==> config.mk <==
export PLATFORM = asap7
export DESIGN_NAME = uart_rx_sampler_flat
export DESIGN_NICKNAME = d
export VERILOG_FILES = /design/src/rtl/uart_rx_sampler_if.sv /design/src/rtl/uart_rx_sampler.sv /design/src/flat_wrapper.sv
export SDC_FILE = /design/constraint.sdc
export NUM_CORES = 1
export LEC_CHECK = 0
export BUFFER_PORTS_ARGS = -buffer_cell BUFx3_ASAP7_75t_R
export CAP_MARGIN = 40
export CORE_UTILIZATION = 60
export CORNER = BC
export CTS_CLUSTER_DIAMETER = 5
export DETAILED_ROUTE_END_ITERATION = 7
export PLACE_DENSITY_LB_ADDON = 0.12
export SLEW_MARGIN = 20
export SYNTH_ARGS = -nofsm -noshare
export SYNTH_HDL_FRONTEND = slang
export SYNTH_SLANG_ARGS = --single-unit
==> constraint.sdc <==
# times in ps, capacitances in fF
create_clock -name clk -period 250 [get_ports clk]
set_input_delay 50 -clock clk [delete_from_list [all_inputs] [get_ports clk]]
set_output_delay 50 -clock clk [all_outputs]
set_load 0.5 [all_outputs]
==> src/rtl/uart_rx_sampler_if.sv <==
// -----------------------------------------------------------------------------
// uart_rx_sampler_if
// Purpose : Groups the receive-sampler signals into one bundle.
//           "master" drives the synchronised serial line and the start pulse,
//           and consumes the received word, strobe and status flags.
//           "slave" is the sampler side.
// Signals : serial_in_synced  serial line, already synchronised, idle high
//           start_detected    one-cycle frame-start pulse
//           received_data     last received word, bit 0 = first data bit
//           data_valid        one-cycle strobe, word and flags updated
//           parity_error      last frame had odd parity
//           framing_error     stop bit of last frame sampled low
//           busy              sampler is inside a frame
// -----------------------------------------------------------------------------
interface uart_rx_sampler_if #(
    parameter int INPUT_DATA_WIDTH = 8
);
    logic                        serial_in_synced;
    logic                        start_detected;
    logic [INPUT_DATA_WIDTH-1:0] received_data;
    logic                        data_valid;
    logic                        parity_error;
    logic                        framing_error;
    logic                        busy;

    modport master (
        output serial_in_synced,
        output start_detected,
        input  received_data,
        input  data_valid,
        input  parity_error,
        input  framing_error,
        input  busy
    );

    modport slave (
        input  serial_in_synced,
        input  start_detected,
        output received_data,
        output data_valid,
        output parity_error,
        output framing_error,
        output busy
    );
endinterface

==> src/rtl/uart_rx_sampler.sv <==
// -----------------------------------------------------------------------------
// uart_rx_sampler
// Purpose : Times mid-bit sample points from a start_detected pulse, confirms
//           the start bit, shifts in INPUT_DATA_WIDTH data bits LSB-first,
//           checks an optional even-parity bit and the stop bit, then presents
//           the word with a one-cycle data_valid strobe and error flags.
// Ports   : clk      system clock, posedge
//           reset_n  asynchronous active-low reset
//           bus      uart_rx_sampler_if.slave (line in, word/flags out)
// -----------------------------------------------------------------------------
module uart_rx_sampler #(
    parameter int INPUT_DATA_WIDTH = 8,
    parameter int PARITY_ENABLED   = 1,
    parameter int CLOCKS_PER_BIT   = 5000
) (
    input  logic                 clk,
    input  logic                 reset_n,
    uart_rx_sampler_if.slave     bus
);
    localparam int W     = INPUT_DATA_WIDTH;
    localparam int CNT_W = $clog2(CLOCKS_PER_BIT);
    localparam int IDX_W = $clog2(INPUT_DATA_WIDTH + 1);

    localparam logic [CNT_W-1:0] CNT_HALF = CNT_W'(CLOCKS_PER_BIT / 2);
    localparam logic [CNT_W-1:0] CNT_LAST = CNT_W'(CLOCKS_PER_BIT - 1);
    localparam logic [CNT_W-1:0] CNT_ONE  = CNT_W'(1);
    localparam logic [IDX_W-1:0] IDX_LAST = IDX_W'(INPUT_DATA_WIDTH - 1);

    typedef enum logic [2:0] {
        S_IDLE,
        S_START,
        S_DATA,
        S_PARITY,
        S_STOP
    } state_t;

    state_t           state_q;
    logic [CNT_W-1:0] cnt_q;
    logic [IDX_W-1:0] idx_q;
    logic [W-1:0]     shreg_q;
    logic             par_err_q;
    logic [W-1:0]     rdata_q;
    logic             valid_q;
    logic             perr_out_q;
    logic             ferr_out_q;
    logic             busy_q;

    logic [W-1:0]     shreg_d;
    logic             par_err_d;
    logic             bit_tick_d;

    // New bit enters at the MSB so that after W samples bit 0 is the first
    // bit seen on the line.
    generate
        if (W == 1) begin : g_shift_one
            assign shreg_d = bus.serial_in_synced;
        end else begin : g_shift_wide
            assign shreg_d = {bus.serial_in_synced, shreg_q[W-1:1]};
        end
    endgenerate

    // Even parity: the data bits plus the parity bit must XOR to zero.
    assign par_err_d  = (^shreg_q) ^ bus.serial_in_synced;
    assign bit_tick_d = (cnt_q == CNT_LAST);

    always_ff @(posedge clk or negedge reset_n) begin
        if (!reset_n) begin
            state_q    <= S_IDLE;
            cnt_q      <= '0;
            idx_q      <= '0;
            shreg_q    <= '0;
            par_err_q  <= 1'b0;
            rdata_q    <= '0;
            valid_q    <= 1'b0;
            perr_out_q <= 1'b0;
            ferr_out_q <= 1'b0;
            busy_q     <= 1'b0;
        end else begin
            valid_q <= 1'b0;
            case (state_q)
                S_IDLE: begin
                    cnt_q <= '0;
                    if (bus.start_detected) begin
                        // The pulse cycle itself counts as tick 0, so the
                        // counter equals the cycle number while in START.
                        state_q   <= S_START;
                        cnt_q     <= CNT_ONE;
                        par_err_q <= 1'b0;
                        busy_q    <= 1'b1;
                    end
                end

                S_START: begin
                    if (cnt_q == CNT_HALF) begin
                        cnt_q <= '0;
                        idx_q <= '0;
                        if (bus.serial_in_synced) begin
                            // Line went back high: glitch, not a start bit.
                            state_q <= S_IDLE;
                            busy_q  <= 1'b0;
                        end else begin
                            state_q <= S_DATA;
                        end
                    end else begin
                        cnt_q <= cnt_q + CNT_ONE;
                    end
                end

                S_DATA: begin
                    if (bit_tick_d) begin
                        cnt_q   <= '0;
                        shreg_q <= shreg_d;
                        if (idx_q == IDX_LAST) begin
                            state_q <= (PARITY_ENABLED != 0) ? S_PARITY : S_STOP;
                        end else begin
                            idx_q <= idx_q + IDX_W'(1);
                        end
                    end else begin
                        cnt_q <= cnt_q + CNT_ONE;
                    end
                end

                S_PARITY: begin
                    if (bit_tick_d) begin
                        cnt_q     <= '0;
                        par_err_q <= par_err_d;
                        state_q   <= S_STOP;
                    end else begin
                        cnt_q <= cnt_q + CNT_ONE;
                    end
                end

                S_STOP: begin
                    if (bit_tick_d) begin
                        rdata_q    <= shreg_q;
                        perr_out_q <= (PARITY_ENABLED != 0) ? par_err_q : 1'b0;
                        ferr_out_q <= ~bus.serial_in_synced;
                        valid_q    <= 1'b1;
                        // Leaving at mid stop bit lets a start pulse arriving
                        // right here be taken without losing a frame.
                        if (bus.start_detected) begin
                            state_q   <= S_START;
                            cnt_q     <= CNT_ONE;
                            par_err_q <= 1'b0;
                        end else begin
                            state_q <= S_IDLE;
                            cnt_q   <= '0;
                            busy_q  <= 1'b0;
                        end
                    end else begin
                        cnt_q <= cnt_q + CNT_ONE;
                    end
                end

                default: begin
                    state_q <= S_IDLE;
                    cnt_q   <= '0;
                    busy_q  <= 1'b0;
                end
            endcase
        end
    end

    assign bus.received_data = rdata_q;
    assign bus.data_valid    = valid_q;
    assign bus.parity_error  = perr_out_q;
    assign bus.framing_error = ferr_out_q;
    assign bus.busy          = busy_q;

endmodule

==> src/flat_wrapper.sv <==
// flat-port wrapper written by rule: the top's interface ports become plain ports
module uart_rx_sampler_flat 
#(
    parameter int INPUT_DATA_WIDTH = 8,
    parameter int PARITY_ENABLED   = 1,
    parameter int CLOCKS_PER_BIT   = 5000
)
  (clk, reset_n, bus_serial_in_synced, bus_start_detected, bus_received_data, bus_data_valid, bus_parity_error, bus_framing_error, bus_busy);
  uart_rx_sampler_if #(.INPUT_DATA_WIDTH(INPUT_DATA_WIDTH)) bus_i ();
  input  logic clk;
  input  logic reset_n;
  input wire logic [$bits(bus_i.serial_in_synced)-1:0] bus_serial_in_synced;
  input wire logic [$bits(bus_i.start_detected)-1:0] bus_start_detected;
  output wire logic [$bits(bus_i.received_data)-1:0] bus_received_data;
  output wire logic [$bits(bus_i.data_valid)-1:0] bus_data_valid;
  output wire logic [$bits(bus_i.parity_error)-1:0] bus_parity_error;
  output wire logic [$bits(bus_i.framing_error)-1:0] bus_framing_error;
  output wire logic [$bits(bus_i.busy)-1:0] bus_busy;
  assign bus_i.serial_in_synced = bus_serial_in_synced;
  assign bus_i.start_detected = bus_start_detected;
  assign bus_received_data = bus_i.received_data;
  assign bus_data_valid = bus_i.data_valid;
  assign bus_parity_error = bus_i.parity_error;
  assign bus_framing_error = bus_i.framing_error;
  assign bus_busy = bus_i.busy;
  uart_rx_sampler #(.INPUT_DATA_WIDTH(INPUT_DATA_WIDTH), .PARITY_ENABLED(PARITY_ENABLED), .CLOCKS_PER_BIT(CLOCKS_PER_BIT)) u_core (.clk(clk), .reset_n(reset_n), .bus(bus_i));
endmodule
### Yosys cells after proc, flatten, opt, wreduce, memory -nomap -nowiden

Index checks and enable logic that the tools add are counted.

* add/subtract/negate cells: 2
* equal/unequal tests: 16
* mux-type cells: 30
* bitwise logic cells: 3
* reductions and logical operators: 11

Operator list (number)
* case mux 13 bit (4 select lines): 1
* 2-to-1 mux 13 bit: 3
* 2-to-1 mux 3 bit: 6
* case mux 3 bit (5 select lines): 1
* adder 13 x 1 -> 13 bit (second input constant): 1
* == test 13 x 12 -> 1 bit (second input constant): 1
* == test 13 bit (second input constant): 1
* 2-to-1 mux 1 bit: 12
* 2-to-1 mux 4 bit: 3
* AND reduction 6 bit: 2
* inequality test 2 x 1 -> 1 bit (second input constant): 5
* inequality test 2 bit (second input constant): 4
* case mux 4 bit (2 select lines): 1
* XOR reduction 8 bit: 1
* == test 3 x 2 -> 1 bit (second input constant): 2
* adder 4 x 1 -> 4 bit (second input constant): 1
* == test 4 x 3 -> 1 bit (second input constant): 1
* case mux 1 bit (4 select lines): 1
* AND reduction 2 bit: 2
* AND reduction 4 bit: 1
* == test 3 x 1 -> 1 bit (second input constant): 1
* == test 3 bit (second input constant): 1
* logical NOT 3 bit: 1
* case mux 1 bit (3 select lines): 1
* other kinds (7): 8

* flip-flop bits (word level): 41
* bits of input ports: 4
* word-level logic and storage cells: 72

### Longest topological paths before layout

Gate-level depths: netlist of run 1.

* word-level depth: 4
* gate-level depth with buffers: 8
* mapped depth without buffers: 5

### Least setup slack after synthesis of run 1

No wires, ideal clock.

* path type: register -> register
* from: register u_core.cnt_q[0]
* to: register u_core.cnt_q[12]
* library setup time: 14.6 ps
* arrival: 207.2 ps
* required time: 235.4 ps
* slack: 28.2 ps
* cell stages (with the launch flop): 7
* buffers on the path: 1
* period minus slack after synthesis: 221.8 ps
* cells stage by stage: DFFASRHQNx1 -> BUFx6f -> OR5x1 -> OR5x1 -> OR3x1 -> XOR2x2 -> AND2x4

* word-level cells in the longest chain between the ends: 3
* elaborated cells on any way between the ends: 7
* those cells by class: add/sub (1); eq/ne (2); mux (4)

Ends and longest elaborated chain
* from (decl): line uart_rx_sampler.sv:38 `logic [CNT_W-1:0] cnt_q;`
* from (signal assigned): line uart_rx_sampler.sv:105 `cnt_q <= cnt_q + CNT_ONE;`
* from (signal assigned): line uart_rx_sampler.sv:119 `cnt_q <= cnt_q + CNT_ONE;`
* from (signal assigned): line uart_rx_sampler.sv:129 `cnt_q <= cnt_q + CNT_ONE;`
* adder 13 x 1 -> 13 bit (tied with other cells)
* 2-to-1 mux 13 bit, on equally long branches
* case mux 13 bit (4 select lines) *: line uart_rx_sampler.sv:80 `case (state_q)`

Every way passes the cells marked *; elsewhere a longest branch is shown, timed or not.
A chain may end at the register's enable or synchronous reset.

### Final worst setup path of run 1

Ends and elaborated chain as after synthesis.

==> results.yml, run 1 <==
sta:
  rsz0062_at_grt: "false"
  finalMaxSlewViolations: 0
  max_slew_margin_pct: 72.0
  fin_setup_tns_ps: 0
  final_hold_viol_count: 0
  fin_ws_ps: 11.8
  tightest_slew_ps: 89.7
  clock_skew_ps: 4.44
  setup_viol: 0
  finalCriticalPeriod_ps: 238
  fmax_mhz: 4200
  fin_crit_sh_pct: 95.3
clocking:
  clock-sinks: 41
  cts_resized: 0
  cts_setup_buffers: 0
  cts-root-buf: "BUFx2"
  tritoncts: "built"
  hold_buffers: 0
  clk_path_buf_depth: 2
  clock_latency_ps: 41
  cts.clk_slew.worst_paths_ps: 29
  cts_max_level: 2
  cts_buffers: 5
final_layout:
  fin_util_pct: 72.8
  nFillCells: 265
  diodes: 0
  drive_gt1_share_pct: 27.1
  nets: 276
  syn_to_final_growth_pct: 15.2
floorplanning:
  dieArea_sq_um: 87.3
  die_w_um: 9.34
  core_area_sq_um: 51.2
  io_pins: 16
  die_height_um: 9.34
  rows: 26
  start_util_pct: 63.2
critical_path:
  worstSetupStartpointType: "flip-flop"
  crit_chain: "OR5x1 -> OR5x1 -> OR3x1 -> XOR2x2 -> AND2x4"
  rrSetupSlack_ps: 12
  cp_slowest_cell: "DFFASRHQNx1"
  path_max_fanout: 7
  r2r_cells: 5
  crit_arrival_ps: 266
  crit_family: "simple AND/OR/NAND/NOR gates"
  timing.rr.start: "u_core.cnt_q[0]"
  worstSetupPathType: "flip-flop to flip-flop"
  crit_top_cell: "OR5x1"
  cpPeakStageDelay_ps: 64
  cp.required_ps: 277
  r2r_end: "u_core.cnt_q[12]"
  crit_buf_inv: 0
  cp-end-kind: "flip-flop"
  critPathLaunch: "u_core.cnt_q[0]"
drt:
  drt_first_pass_iters: 4
  via_per_inst: 6.43
  ant_nets: 0
  dr.first_iter.drc_count: 55
  drc: 0
  num_vias: 2090
  wl_um: 478
  routedWlPerCell_um: 1.47
synth:
  ys_types: 33
  ys.flop_type: "DFFASRHQNx1"
  synthTopCellsByArea: "DFFASRHQNx1 48%, AND3x1 6.5%, NAND2x1 5.4%"
  ys.warnings.count: 1
  synth-async-reset-ratio_pct: 100
  synth_area_sq_um: 32.4
  synth-seq-cells: 41
  synth_seq_area_share_pct: 48.0
  synth_common_cells: "41 x DFFASRHQNx1, 24 x AND3x1, 22 x INVx1"
  yosys.area.top_type_share_pct: 48.0
  syn-instance-count: 215
  avgSynthCellArea_sq_um: 0.151
  post-synth-top-area-cell: "DFFASRHQNx1"
  yosysMostFrequentCell: "DFFASRHQNx1"
grt:
  grt_first_pass_wirelength_um: 821
  grt.total_usage_pct: 7.16
  overflow: 0
  grt_pass1_vias: 1851
  grt_max_degree: 42
pwr:
  ir_drop_mv: 5.16
  leakagePower_uw: 0.0189
  p_per_area_nw_per_um2: 18400
placement:
  dpl.hpwl_um: 344
  pre_cts_ws_ps: 17.9
  port_buffers: 15
  finalWeightedCongestion: 0.538
worst_hold_path:
  hold_path_class: "input port to asynchronous set/reset pin"
outcome:
  status: "finished, final reports clean"
flow_run:
  cap_violations: 0
## cell type report
| type | instances | area (sq um) | share of cell area (%) |
|---|---|---|---|
| sequential | 41 | 15.5 | 41.7 |
| multi-input combinational | 138 | 14.7 | 39.3 |
| timing repair buffer | 23 | 2.01 | 5.40 |
| tie | 41 | 1.79 | 4.81 |
| tap | 52 | 1.52 | 4.07 |
| inverter | 22 | 0.962 | 2.58 |
| clock buffer | 6 | 0.598 | 1.60 |
| clock inverter | 2 | 0.190 | 0.508 |
## worst reg2reg max path, stage delays in order (launching register included)
cell	delay (ps)
DFFASRHQNx1	64
OR5x1	49
OR5x1	46
OR3x1	27
XOR2x2	26
AND2x4	13
## cells in the final DEF (no fill, tap or decap), types with 7 or more instances in the layout
| cell | synthesis | routed |
|---|---|---|
| AOI21x1 | 9 | 9 |
| OA21x2 | 15 | 15 |
| DFFASRHQNx1 | 41 | 41 |
| NAND2x1 | 20 | 20 |
| TIEHIx1 | 1 | 41 |
| OR3x1 | 8 | 8 |
| BUFx3 | 1 | 23 |
| INVx1 | 22 | 22 |
| AND3x1 | 24 | 24 |
| XNOR2x2 | 7 | 7 |
## worst max-delay path by stage
stage	to	slack (ps)	depth (start not counted)
floorplan	u_core.cnt_q[12]	28	6
global placement	u_core.cnt_q[12]	20	5
detailed placement	u_core.cnt_q[12]	18	5
CTS	u_core.cnt_q[12]	12	5
global route	u_core.cnt_q[12]	6	5
finish	u_core.cnt_q[12]	12	5
## metrics by stage
stage	area (sq um)	hold WS, ps	std cells	power, uW
2_1_floorplan	34.1	33.1	255	526
3_3_place_gp	36.5	45.7	317	539
3_5_place_dp	36.5	45.7	317	540
4_1_cts	37.3	17.8	325	686
5_1_grt	37.3	17.3	325	710
6_report	37.3	17.1	325	687
## where the power goes
part / switching [uW] / total, uW / internal [uW]
Clock: 88.2 / 149 / 60.7
Sequential: 24.4 / 207 / 182
Combinational: 188 / 331 / 143
Total: 301 / 687 / 386
## sequential cells by signal, summed over array words and instances, names as in the netlist
signal,flops
u_core.par_err_q,1
u_core.bus.received_data,8
u_core.state_q,3
u_core.bus.busy,1
u_core.bus.framing_error,1
u_core.bus.data_valid,1
u_core.cnt_q,13
u_core.idx_q,4
u_core.bus.parity_error,1
u_core.shreg_q,8
## logic make-up after synthesis
logic type	after synthesis	synth area share (%)
flip-flops	41	48.0
buffers and inverters	35	6.53
AO/OA/AOI/OAI	44	15.5
AND/OR/NAND/NOR	83	24.4
other	1	0.135
XOR/XNOR	11	5.45
## routing by layer
layer / up-vias / GRT usage (%) / wire [um]
M1: 802 / - / -
M2: 1144 / 17.6 / 186
M3: 123 / 13.2 / 233
M4: 21 / 2.16 / 44
M5: 0 / 2.30 / 13
M6: 0 / 0 / 0
M7: - / 0 / 0
(Power assumes the default switching activity.)
==> run 2, diff against run 1 <==
--- a/config.mk
+++ b/config.mk
@@ -11,7 +11,8 @@
 export CORNER = BC
 export CTS_CLUSTER_DIAMETER = 5
 export DETAILED_ROUTE_END_ITERATION = 7
-export PLACE_DENSITY_LB_ADDON = 0.12
+export GPL_ROUTABILITY_DRIVEN = 1
+export PLACE_DENSITY_LB_ADDON = 0.15
 export SLEW_MARGIN = 20
 export SYNTH_ARGS = -nofsm -noshare
 export SYNTH_HDL_FRONTEND = slang
==> run 2 against run 1 <==
Clock skew is 0.71 ps lower. Combinational power fell by 3%. Cell area is 0.74% lower. Final cell count down 0.62%. Critical path depth down 1. Flip-flop and latch count did not move. Core utilization shrank 0.54 points. Sequential power is 3% higher. Global-route usage increased by 0.28 points. Maximum frequency up 4.4%. Hold slack worse by 1.6 ps.
==> results.yml, run 2 (synthesis gave the netlist of run 1 again) <==
outcome:
  status: "finished, final reports clean"
drt:
  dr.first_iter.drc_count: 33
  ant_nets: 0
  m3_length_um: 258
  via_per_inst: 6.62
  top_layer_used: "M5"
  drc: 0
  wl_um: 504
  routedWlPerCell_um: 1.56
  wl_m4_um: 45
  num_vias: 2138
  drt_first_pass_iters: 2
  m2_length_um: 183
placement:
  port_buffers: 15
  dpl.hpwl_um: 357
  dp.cells: 315
  finalWeightedCongestion: 0.531
floorplanning:
  start_util_pct: 63.2
  core_area_sq_um: 51.2
  io_pins: 16
  die_height_um: 9.34
  rows: 26
  die_w_um: 9.34
  dieArea_sq_um: 87.3
critical_path:
  path_max_fanout: 21
  worstSetupPathType: "flip-flop to flip-flop"
  crit_buf_inv: 0
  rrSetupSlack_ps: 22
  crit_chain: "AND4x1 -> AND5x1 -> AND2x2 -> OA21x2"
  cpPeakStageDelay_ps: 56
  cp_slowest_cell: "DFFASRHQNx1"
  crit_family: "simple AND/OR/NAND/NOR gates"
  r2r_cells: 4
  critPathLaunch: "u_core.cnt_q[5]"
  cp-end-kind: "flip-flop"
  cp.required_ps: 276
  r2r_end: "u_core.bus.received_data[4]"
  path_depth: 4
  timing.rr.start: "u_core.cnt_q[5]"
  worstSetupStartpointType: "flip-flop"
  crit_end: "u_core.bus.received_data[4]"
  crit_arrival_ps: 254
clocking:
  cts-root-buf: "BUFx2"
  clock_latency_ps: 40
  cts_setup_buffers: 0
  tritoncts: "built"
  cts_resized: 0
  clk_path_buf_depth: 2
  clock-sinks: 41
  cts.clk_slew.worst_paths_ps: 27
  hold_buffers: 0
  cts_max_level: 2
  cts_buffers: 5
sta:
  finalMaxSlewViolations: 0
  fmax_mhz: 4380
  tightest_slew_ps: 92.9
  max_slew_margin_pct: 71.0
  setup_viol: 0
  final_hold_viol_count: 0
  clock_skew_ps: 3.73
  finalCriticalPeriod_ps: 228
  rsz0062_at_grt: "false"
  fin_crit_sh_pct: 91.3
  fin_setup_tns_ps: 0
final_layout:
  layout_common_cells: "41 x DFFASRHQNx1, 41 x TIEHIx1, 24 x AND3x1"
  regMostFlops: "u_core.cnt_q"
  instances_no_fill: 323
  largest_reg_flops: 13
  nets: 274
  drive_gt1_share_pct: 26.6
  diodes: 0
  syn_to_final_growth_pct: 14.3
pwr:
  leakagePower_uw: 0.0185
  ir_drop_mv: 5.19
  p_per_area_nw_per_um2: 18000
grt:
  grt_max_degree: 42
  grt_first_pass_wirelength_um: 841
  grt.total_usage_pct: 7.44
  overflow: 0
  grt_pass1_vias: 1901
worst_hold_path:
  hold_path_class: "input port to asynchronous set/reset pin"
flow_run:
  cap_violations: 0
run 2: changes by cell type in the layout (fill, tap and decap cells not counted):
cell and delta:
INVx4 -1, INVx5 -1, BUFx8 +1, BUFx2 +1, BUFx12 -1, BUFx3 -2, INVx3 +1
run 2: metrics by stage:
stage          area (sq um)  setup WS, ps  util (%)  power, uW  hold slack, ps
2_1_floorplan          34.1          28.2         -        526            33.1
3_3_place_gp           36.3          30.4      71.0        534            45.4
3_5_place_dp           36.3          28.7      71.0        536            45.5
4_1_cts                37.0          24.0      72.3        665            19.5
5_1_grt                37.0          18.1      72.3        690            17.0
6_report               37.0          21.8      72.3        667            15.5
run 2: worst min path at each step:
stage / startpoint / end / slack (ps) / cells after the start
2_1_floorplan: reset_n / u_core.bus.busy / 33 / 0
3_3_place_gp: u_core.idx_q[3] / u_core.idx_q[3] / 45 / 2
3_5_place_dp: u_core.idx_q[3] / u_core.idx_q[3] / 45 / 2
4_1_cts: reset_n / u_core.bus.received_data[5] / 19 / 1
5_1_grt: reset_n / u_core.bus.received_data[5] / 17 / 1
6_report: reset_n / u_core.bus.received_data[5] / 16 / 1
run 2: area by class of cell:
class | count | area [sq um]
sequential | 41 | 15.5
clock inverter | 1 | 0.0729
clock buffer | 7 | 0.612
tap | 52 | 1.52
multi-input combinational | 138 | 14.7
inverter | 22 | 0.962
timing repair buffer | 21 | 1.84
fill | 281 | 14.2
tie | 41 | 1.79
run 2: power breakdown:
group	switching [uW]	internal, uW
Sequential	31.0	182
Clock	80.0	52.4
Combinational	182	139
run 2: routing by layer:
metal | vias to the layer above | track usage (%)
M7 | - | 0
M6 | 0 | 0
M5 | 0 | 3.03
M4 | 17 | 2.20
M3 | 132 | 14.6
M2 | 1191 | 16.6
M1 | 798 | -
